## src/rtl/key_pad_emulator.sv

```systemverilog
// 4x4 matrix-keypad emulator: drives row sense lines from the column scan as if a
// commanded key were pressed, with contact bounce, hold time and release gap.
module key_pad_emulator #(
  parameter int unsigned CLK_PER_MS     = 100000,
  parameter int unsigned BOUNCE_TOGGLES = 4,
  parameter int unsigned BOUNCE_CYCLES  = 50000,
  parameter int unsigned GAP_MS         = 20
) (
  input  logic       clk,
  input  logic       reset_p,
  input  logic [3:0] col,
  input  logic       press_req,
  input  logic [3:0] key_code,
  input  logic [7:0] hold_ms,
  input  logic       abort,
  output logic [3:0] row,
  output logic       busy,
  output logic       done,
  output logic       pressed
);

  localparam logic [2:0] IDLE       = 3'd0;
  localparam logic [2:0] BOUNCE_IN  = 3'd1;
  localparam logic [2:0] HOLD       = 3'd2;
  localparam logic [2:0] BOUNCE_OUT = 3'd3;
  localparam logic [2:0] GAP        = 3'd4;

  localparam logic [31:0] GAP_CYCLES = 32'(GAP_MS * CLK_PER_MS);

  logic [2:0]  state;
  logic [31:0] cnt;
  logic [7:0]  tog;
  logic [3:0]  key;
  logic [7:0]  hold;
  logic [31:0] hold_cycles;
  logic        bounce_step;
  logic        bounce_last;

  assign hold_cycles = 32'(hold) * CLK_PER_MS;
  assign bounce_step = (cnt + 32'd1 >= BOUNCE_CYCLES);
  // The exit edge is itself the final toggle, so the level lands back where it started.
  assign bounce_last = bounce_step && (32'(tog) + 32'd1 >= BOUNCE_TOGGLES);

  // Pure switch behaviour: no clock latency from column drive to row sense.
  always_comb begin
    row = '0;
    if (pressed && col[key[1:0]]) row[key[3:2]] = 1'b1;
  end

  always_ff @(posedge clk or posedge reset_p) begin
    if (reset_p) begin
      state   <= IDLE;
      cnt     <= '0;
      tog     <= '0;
      key     <= '0;
      hold    <= '0;
      busy    <= 1'b0;
      done    <= 1'b0;
      pressed <= 1'b0;
    end else begin
      done <= 1'b0;
      case (state)
        IDLE: begin
          if (press_req) begin
            key     <= key_code;
            hold    <= (hold_ms == 8'd0) ? 8'd1 : hold_ms;
            busy    <= 1'b1;
            pressed <= 1'b1;
            cnt     <= '0;
            tog     <= '0;
            state   <= (BOUNCE_TOGGLES == 0) ? HOLD : BOUNCE_IN;
          end
        end
        BOUNCE_IN, BOUNCE_OUT: begin
          if (abort) begin
            pressed <= 1'b0;
            cnt     <= '0;
            tog     <= '0;
            state   <= GAP;
          end else if (bounce_step) begin
            cnt <= '0;
            if (bounce_last) begin
              tog     <= '0;
              pressed <= (state == BOUNCE_IN);
              state   <= (state == BOUNCE_IN) ? HOLD : GAP;
            end else begin
              tog     <= tog + 8'd1;
              pressed <= ~pressed;
            end
          end else begin
            cnt <= cnt + 32'd1;
          end
        end
        HOLD: begin
          if (abort) begin
            pressed <= 1'b0;
            cnt     <= '0;
            state   <= GAP;
          end else if (cnt + 32'd1 >= hold_cycles) begin
            pressed <= 1'b0;
            cnt     <= '0;
            tog     <= '0;
            state   <= (BOUNCE_TOGGLES == 0) ? GAP : BOUNCE_OUT;
          end else begin
            cnt <= cnt + 32'd1;
          end
        end
        GAP: begin
          if (cnt + 32'd1 >= GAP_CYCLES) begin
            cnt   <= '0;
            busy  <= 1'b0;
            done  <= 1'b1;
            state <= IDLE;
          end else begin
            cnt <= cnt + 32'd1;
          end
        end
        default: begin
          state   <= IDLE;
          cnt     <= '0;
          tog     <= '0;
          busy    <= 1'b0;
          pressed <= 1'b0;
        end
      endcase
    end
  end

endmodule

```

## config.mk

```make
export PLATFORM = asap7
export DESIGN_NAME = key_pad_emulator
export DESIGN_NICKNAME = d
export VERILOG_FILES = /design/src/rtl/key_pad_emulator.sv
export SDC_FILE = /design/constraint.sdc
export NUM_CORES = 1
export LEC_CHECK = 0
export BUFFER_PORTS_ARGS = -buffer_cell BUFx2_ASAP7_75t_R
export CELL_PAD_IN_SITES_DETAIL_PLACEMENT = 1
export CELL_PAD_IN_SITES_GLOBAL_PLACEMENT = 2
export CORE_ASPECT_RATIO = 2
export CORE_MARGIN = 0.5
export CORE_UTILIZATION = 46
export CORNER = TC
export CTS_BUF_LIST = BUFx4_ASAP7_75t_R BUFx8_ASAP7_75t_R
export DETAILED_ROUTE_END_ITERATION = 10
export PLACE_DENSITY = 0.88
export REMOVE_ABC_BUFFERS = 1
export SLEW_MARGIN = 30
export SYNTH_ARGS = -nofsm -noshare
export SYNTH_HDL_FRONTEND = slang
export SYNTH_SLANG_ARGS = --single-unit
```

## constraint.sdc

```tcl
# times in ps, capacitances in fF
create_clock -name clk -period 1235 [get_ports clk]
set_input_delay 61.75 -clock clk [delete_from_list [all_inputs] [get_ports clk]]
set_output_delay 61.75 -clock clk [all_outputs]
set_load 5 [all_outputs]
```

==> results of run 1 <==
## worst max path at each step
stage	slack, ps	cells after the start	end	from
detailed placement	240	22	cnt[15]$_DFFE_PP0P_	hold[2]$_DFFE_PP0P_
CTS	236	22	cnt[15]$_DFFE_PP0P_	hold[2]$_DFFE_PP0P_
finish	228	22	cnt[15]$_DFFE_PP0P_	hold[2]$_DFFE_PP0P_
global placement	258	22	cnt[15]$_DFFE_PP0P_	hold[2]$_DFFE_PP0P_
global route	191	22	cnt[20]$_DFFE_PP0P_	hold[2]$_DFFE_PP0P_
floorplan	252	21	cnt[15]$_DFFE_PP0P_	hold[3]$_DFFE_PP0P_
## critical path, stage by stage (launching register included)
cell	delay, ps
DFFASRHQNx1	133
INVx1	96
FAx1	116
XNOR2x2	51
NAND2x1	17
INVx1	20
FAx1	40
BUFx3	33
OR3x1	20
INVx1	7
AO32x1	30
OR3x1	32
AO221x1	29
OA31x2	36
XOR2x2	40
AO211x2	34
OA221x2	24
AOI221x1	18
AO211x2	29
AND3x1	17
OR3x1	75
AND2x4	54
OAI22x1	18
## cells in the mapped netlist, types with 11 or more instances
cell | count | area share (%)
INVx1 | 62 | 2.8
AO21x1 | 59 | 5.3
DFFASRHQNx1 | 51 | 20
NOR2x1 | 47 | 4.2
NAND2x1 | 46 | 4.1
BUFx2 | 43 | 3.2
OR3x1 | 42 | 3.7
XNOR2x2 | 39 | 6.4
OA21x2 | 36 | 3.7
OAI21x1 | 30 | 3.6
AND2x2 | 29 | 2.6
AND3x1 | 29 | 2.6
OR2x2 | 29 | 2.6
OR4x1 | 27 | 2.8
OA211x2 | 21 | 2.5
AO22x1 | 20 | 2.7
AOI21x1 | 14 | 1.7
AND4x1 | 13 | 1.4
AND5x1 | 13 | 1.5
XOR2x2 | 13 | 2.1
FAx1 | 11 | 2.3
OAI22x1 | 11 | 1.6
## metal layers
metal  global-route usage, %  vias to the layer above  part of all wire (%)
M7                         0                        -                     0
M6                         0                        0                     0
M5                      1.00                        0                   1.3
M4                     0.908                       26                   4.1
M3                      24.9                      250                    58
M2                      23.4                     4259                    36
M1                         -                     2845                     -
## kinds of logic after synthesis
group / share of synthesized area (%)
xor+xnor: 8.85
simple gates: 28.7
flops: 19.7
other cells: 0.0445
compound gates: 31.2
fa+ha+maj: 3.22
buf+inv: 8.27
## through the flow
step	hold WS, ps	utilization, %	area, um^2
after CTS	21.3	48.8	103
final	8.81	49.0	103
after detailed placement	58.0	48.4	102
after global routing	7.30	49.0	103
after floorplan	55.7	-	95.1
after global placement	57.6	48.4	102
## state kept, by name (all words and copies together), names as in the netlist
register and count:
hold 8, cnt 25, done 1, tog 8, key 4, state 3, pressed 1, busy 1
## final cells by class
class,count,area share (%)
clock buffer,5,0.494
clock inverter,3,0.226
inverter,64,2.75
multi-input combinational,617,68.5
sequential,51,18.7
tap,152,4.29
tie,51,2.16
timing repair buffer,34,2.82
==> out/metrics.cfg, run 1 <==
[sta]
drv_slew=0
relSlewSlack_pct=40.6
clock_skew_ps=4.67
period_share_pct=81.5
finalSetupTns_ps=0
final-setup-viol-count=0
hold_viol_final=0
fmax_mhz=993
timing.final.ws_setup_ps=228
worst-slew-pin-transition_ps=190
rsz0062_at_grt=false
fin_crit_ps=1007

[synth]
yosys_warnings=1
syn_area_um2=98.2
ys.flop_type=DFFASRHQNx1
async_reset_ff_share_pct=100
ys_seq_area_share_pct=19.7
avgSynthCellArea_um2=0.124
ys_ff_latch=51
synthCells=794
synth_cell_type_count=49

[route]
wirelength_um=2140
wl_m2_um=776
ant_nets=0
wl_m4_um=88
first_iter_violations=202
drt_first_pass_iters=4
m3WireLength_um=1250
vias=7380
drc_errors=0
avgViaCountPerCell=7.55
wl_per_cell_um=2.19

[cells_and_area]
syn_to_final_growth_pct=5.09
layout_common_cells=INVx1, AO21x1, DFFASRHQNx1, TIEHIx1, NOR2x1
fill_cells=1454
drive_gt1_share_pct=30.4
seqCellArea_um2=19.3
layout_commonest_cell=INVx1
multi_input_area_um2=70.7
diodes=0
final_nets=855
fin_cells=977

[cts]
clockRootBuffer=BUFx4
postCtsSetupBuffers=0
cts.clk_slew.worst_paths_ps=30
ctsLongestPathBuffers=2
htreeDepth=2
cts-buffers-inserted=5
cts_resized=0
cts_sinks=51
clock_latency_ps=59
cts_tree=done
cts_hold_buffers=0

[floorplan]
die_area_um2=245
initial_core_util_pct=46.7
core_area_um2=211
chipHeight_um=21.7
ios=27
die-width_um=11.3
row_count=76

[placement]
dp.final_hpwl_um=1670
dp_cells=967
port_buffers=26
place.gp.congestion=0.568
pre_cts_ws_ps=240

[setup_path]
r2r_cells=22
ff2ff_setup_slack_ps=228
r2r-end=cnt[15]$_DFFE_PP0P_
worstPathArrival_ps=1045
start_kind=register
path_class=register to register
crit_required_ps=1273
cp-end-kind=register
reg2reg_from=hold[2]$_DFFE_PP0P_
path_max_fanout=22

[grt]
overflow=0
grt_max_degree=52
grt_use_total_pct=10.6
grt_pass1_wl_um=3440
grt_pass1_vias=7005

[run]
maxCapViolCount=0

[hold_path]
min_path_type=input pin to asynchronous set/reset pin

[status]
outcome=finished clean

Power of run 1 is left out: the tool's default activity adds up to more than one toggle a clock period on the data nets, which glitch-free logic cannot reach.
==> run 2: changes to the inputs <==
- ABC_AREA: default -> 1
- CORE_UTILIZATION: 46 -> 38
- PLACE_DENSITY: 0.88 -> 0.78
- clock period: 1235 -> 835 ps (I/O delays scaled with it)
==> run 2 against run 1 <==
Final area fell by 0.86%. Via count down 11%. Die area up 13%. Critical path depth rose by 1. Worst hold slack better by 3.0 ps. Worst setup slack got worse by 180 ps. Core utilization fell by 6.3 points. First-iteration DRC count down 63%. Routed wire length is 0.70% higher. Clock-buffer cell count stayed put. Global-route usage decreased by 0.91 points. Critical endpoint is now cnt[22]$_DFFE_PP0P_.
==> out/metrics.cfg, run 2 <==
[placement]
dp_cells=1015
placed_area_um2=101
port_buffers=26
dp.final_hpwl_um=1900
place.gp.congestion=0.557

[synth]
synth-simple-area-share_pct=29.2
ys_seq_area_share_pct=20.8
synth.most_common_cell=INVx1
synth-adder-area-share_pct=2.56
avgSynthCellArea_um2=0.119
synth_comb_area_leader=simple AND/OR/NAND/NOR gates
synth_xor_xnor_area_share_pct=10.0
netlist_top_cells_area=DFFASRHQNx1, OAI21x1, NAND2x1
yosys_warnings=1
ys_ff_latch=51
synth_top_cell_by_area=DFFASRHQNx1
synth_common_cells=INVx1, NAND2x1, NOR2x1, OAI21x1, AOI21x1
ys.flop_type=DFFASRHQNx1
syn_area_um2=92.8
synthCells=783
synth_top_area_share_pct=20.8
synth_compound_area_share_pct=28.6
async_reset_ff_share_pct=100
synth_cell_type_count=38

[hold_path]
min_path_type=input pin to register

[sta]
drv_slew=0
rsz0062_at_grt=false
worst-slew-pin-transition_ps=138
clock_skew_ps=3.96
final-setup-viol-count=0
relSlewSlack_pct=56.9
hold_viol_final=0
fin_crit_ps=786
timing.hold.ws_ps=11.8
finalSetupTns_ps=0
period_share_pct=94.2
fmax_mhz=1270

[cells_and_area]
layout_commonest_cell=INVx1
design_area_um2=102
reg.largest.list=cnt: 25 flops, hold: 8 flops, tog: 8 flops
diodes=0
syn_to_final_growth_pct=10.3
largest_register_ffs=25
largest-register=cnt
drive_gt1_share_pct=18.9
layout_common_cells=INVx1, NAND2x1, NOR2x1, OAI21x1, AOI21x1
fin_cells=1024
final_nets=892

[cts]
clock_latency_ps=52
cts_tree=done
cts_resized=0
cts_sinks=51
cts.clk_slew.worst_paths_ps=20
clockRootBuffer=BUFx8
cts-buffers-inserted=5
htreeDepth=2
ctsLongestPathBuffers=2

[route]
drt_first_pass_iters=4
avgViaCountPerCell=6.40
wl_per_cell_um=2.10
ant_nets=0
drc_errors=0
vias=6556
first_iter_violations=75
wirelength_um=2150

[setup_path]
path_max_fanout=21
worstPathArrival_ps=831
start_kind=register
cp-end-kind=register
crit_required_ps=879
path_class=register to register

[grt]
grt_use_total_pct=9.65
use_m2_pct=15.3
grt.m3_usage_pct=26.5
use_m4_pct=0.666
grt_pass1_wl_um=3390
grt_pass1_vias=6767
grt_max_degree=29
grt.busiest_layer=M3
overflow=0

[run]
maxCapViolCount=0

[floorplan]
die_area_um2=278
row_count=81
initial_core_util_pct=38.7
die-width_um=12.0
core_area_um2=240
chipHeight_um=23.1
ios=27

[status]
outcome=finished clean

==> run 2: cell types whose count changed in the layout (fill, tap and decap cells not counted), moves of 17 or more <==
cell,previous run,this run
AO21x1,59,31
AO22x1,20,3
AOI21x1,14,63
INVx1,61,126
NAND2x1,46,97
NOR2x1,47,79
OA211x2,21,0
OA21x2,36,10
OAI21x1,30,79
OR2x2,29,2
OR3x1,42,11
OR4x1,27,3
XNOR2x2,39,9
XOR2x2,13,49
==> run 2: path summary, 6_finish.rpt <==
check / from / end / slack, ps / depth (start not counted)
min: hold_ms[0] / hold[0]$_DFFE_PP0P_ / 12 / 3
min in group asynchronous: reset_p / cnt[8]$_DFFE_PP0P_ / 17 / 3
max in group asynchronous: reset_p / cnt[19]$_DFFE_PP0P_ / 720 / 5
min reg2reg: busy$_DFFE_PP0P_ / busy$_DFFE_PP0P_ / 57 / 1
max reg2reg: hold[6]$_DFFE_PP0P_ / cnt[22]$_DFFE_PP0P_ / 49 / 23
max: hold[6]$_DFFE_PP0P_ / cnt[22]$_DFFE_PP0P_ / 49 / 23
==> run 2: cells by family (layout without fill, tap and decap cells) <==
logic type      Yosys count  after routing
compound gates          224            224
flops                    51             51
other cells               1             51
fa+ha+maj                12             12
buf+inv                 154            183
xor+xnor                 58             58
simple gates            283            283
==> run 2: critical path, stage by stage, from the launching register on <==
cell	delay, ps
DFFASRHQNx1	108
FAx1	80
INVx1	22
FAx1	70
FAx1	90
AND2x2	40
INVx1	11
OAI21x1	12
AOI21x1	18
NAND2x1	17
INVx1	14
AOI21x1	16
OAI21x1	16
NAND2x1	25
AO21x1	30
AOI21x1	20
INVx1	14
NOR2x1	14
NAND2x1	11
OAI21x1	20
NOR2x1	18
AOI21x1	34
BUFx6f	40
OAI22x1	21
==> run 2: final cells by class <==
type,count,area [um^2]
Fill cell,1609,137
Multi-Input combinational cell,577,65.3
Sequential cell,51,19.3
Inverter,134,5.99
Tap cell,162,4.72
Timing Repair Buffer,41,3.54
Tie cell,51,2.23
Clock buffer,5,0.875
Clock inverter,3,0.292
==> run 2: routing by layer <==
layer / vias up / part of all wire [%] / wire length (um)
M1: 2625 / - / -
M2: 3794 / 29 / 614
M3: 100 / 67 / 1440
M4: 37 / 1.3 / 29
M5: 0 / 3.2 / 69
M6: 0 / 0 / 0
M7: - / 0 / 0
==> run 2: repair_timing <==
action	CTS	global route
setup buffers	0	0
hold buffers	1	0
endpoints found under the hold margin	2	0
==> run 2: stage by stage <==
step	setup slack, ps	util [%]
floorplan	25.6	-
global placement	58.9	42.0
detailed placement	48.4	42.2
CTS	45.2	42.7
global route	0.700	42.7
finish	48.7	42.7
Power of run 2 is left out for the same reason.
==> run 3: changes to the inputs <==
- CAP_MARGIN: default -> 20
- SETUP_SLACK_MARGIN: default -> 50.0
==> run 3 against run 2 <==
Routed wire length is 0.79% higher. Sequential share of layout area is 0.13 points lower. Final area is 0.67% higher. Worst hold slack lost 0.059 ps. Core utilization increased by 0.29 points. Die area unchanged. Non-clock buffer count grew 7. Via count up 0.78%. Critical endpoint unchanged. Largest cell class unchanged. Highest routed layer unchanged.
==> out/metrics.cfg, run 3 (same netlist as run 2, synthesis figures left out) <==
[status]
outcome=finished clean

[placement]
placed_area_um2=101
dp.final_hpwl_um=1900
port_buffers=26
place.gp.congestion=0.557

[setup_path]
worstPathArrival_ps=776
start_kind=register
path_class=register to register
crit_required_ps=865
crit_slowest_cell=DFFASRHQNx1
path_max_fanout=21
crit_top_cell=AOI21x1
max_stage_delay_ps=93
cp-end-kind=register

[route]
dr.max_layer_used=M5
wl_per_cell_um=2.10
wirelength_um=2170
vias=6607
drt_first_pass_iters=4
ant_nets=0
wl_m2_um=618
wl_m4_um=32
m3WireLength_um=1450
avgViaCountPerCell=6.41
first_iter_violations=79
drc_errors=0

[floorplan]
chipHeight_um=23.1
row_count=81
initial_core_util_pct=38.7
core_area_um2=240
die_area_um2=278
ios=27
die-width_um=12.0

[sta]
period_share_pct=89.4
rsz0062_at_grt=false
relSlewSlack_pct=57.4
fmax_mhz=1340
final-setup-viol-count=0
finalSetupTns_ps=0
drv_slew=0
fin_crit_ps=746
clock_skew_ps=4.29
worst-slew-pin-transition_ps=136
hold_viol_final=0

[cells_and_area]
design_area_um2=103
largest_register_ffs=25
drive_gt1_share_pct=19.7
layout_common_cells=INVx1, NAND2x1, NOR2x1, OAI21x1, AOI21x1
fin_util_pct=43.0
seqCellArea_um2=19.3
layout_commonest_cell=INVx1
final_nets=899
diodes=0
multi_input_area_um2=65.3
reg.largest.list=cnt: 25 flops, hold: 8 flops, tog: 8 flops
largest-register=cnt
fill_cells=1617
syn_to_final_growth_pct=11.0

[cts]
clockRootBuffer=BUFx8
cts_sinks=51
cts-buffers-inserted=5
clock_latency_ps=52
cts_tree=done
ctsLongestPathBuffers=2
htreeDepth=2
cts.clk_slew.worst_paths_ps=20

[grt]
overflow=0
grt_use_total_pct=9.65
grt_pass1_wl_um=3390
grt_pass1_vias=6767
grt_max_degree=29

[hold_path]
min_path_type=input pin to register

[run]
maxCapViolCount=0

==> run 3: path summary, 6_finish.rpt <==
path,startpoint,to,slack [ps],cells after the start
max in group asynchronous,reset_p,cnt[14]$_DFFE_PP0P_,720,5
min in group asynchronous,reset_p,cnt[7]$_DFFE_PP0P_,18,3
worst max-delay path,hold[2]$_DFFE_PP0P_,cnt[22]$_DFFE_PP0P_,89,25
worst max register to register,hold[2]$_DFFE_PP0P_,cnt[22]$_DFFE_PP0P_,89,25
worst min register to register,busy$_DFFE_PP0P_,busy$_DFFE_PP0P_,57,1
worst min-delay path,hold_ms[0],hold[0]$_DFFE_PP0P_,12,3
==> run 3: layer usage <==
metal  vias up  global-route usage [%]
M1        2639                       -
M2        3815                    15.3
M3         116                    26.5
M4          37                   0.666
M5           0                    2.78
M6           0                       0
M7           -                       0
==> run 3: what timing repair did <==
action | 4_1_cts | 5_1_grt
setup buffers | 0 | 7
pin swaps | 1 | 1
gates resized for setup | 0 | 1
hold buffers | 1 | 0
endpoints found under the hold margin | 2 | 0
endpoints found under the setup margin | 19 | 36
==> run 3: metrics by stage <==
step / hold slack, ps / std cells / setup WS (ps)
2_1_floorplan: 49.4 / 813 / 25.6
3_3_place_gp: 56.9 / 1013 / 58.9
3_5_place_dp: 57.8 / 1015 / 48.4
4_1_cts: 9.58 / 1024 / 52.0
5_1_grt: 9.82 / 1031 / 51.7
6_report: 11.8 / 1031 / 88.8
==> run 3: final cells by class <==
cell class                      instances  share of cell area [%]
Tie cell                               51                    2.17
Timing Repair Buffer                   48                    4.09
Tap cell                              162                    4.59
Inverter                              134                    5.83
Sequential cell                        51                    18.8
Clock buffer                            5                   0.849
Multi-Input combinational cell        577                    63.4
Clock inverter                          3                   0.283
==> run 3: worst max-delay path: cells and delay by family, from the launching register on <==
| kind | cells | cell delay [ps] |
|---|---|---|
| compound gates | 9 | 163 |
| simple gates | 7 | 149 |
| buf+inv | 5 | 121 |
| fa+ha+maj | 2 | 100 |
| flops | 1 | 93 |
| xor+xnor | 2 | 81 |
Power of run 3 is left out for the same reason.
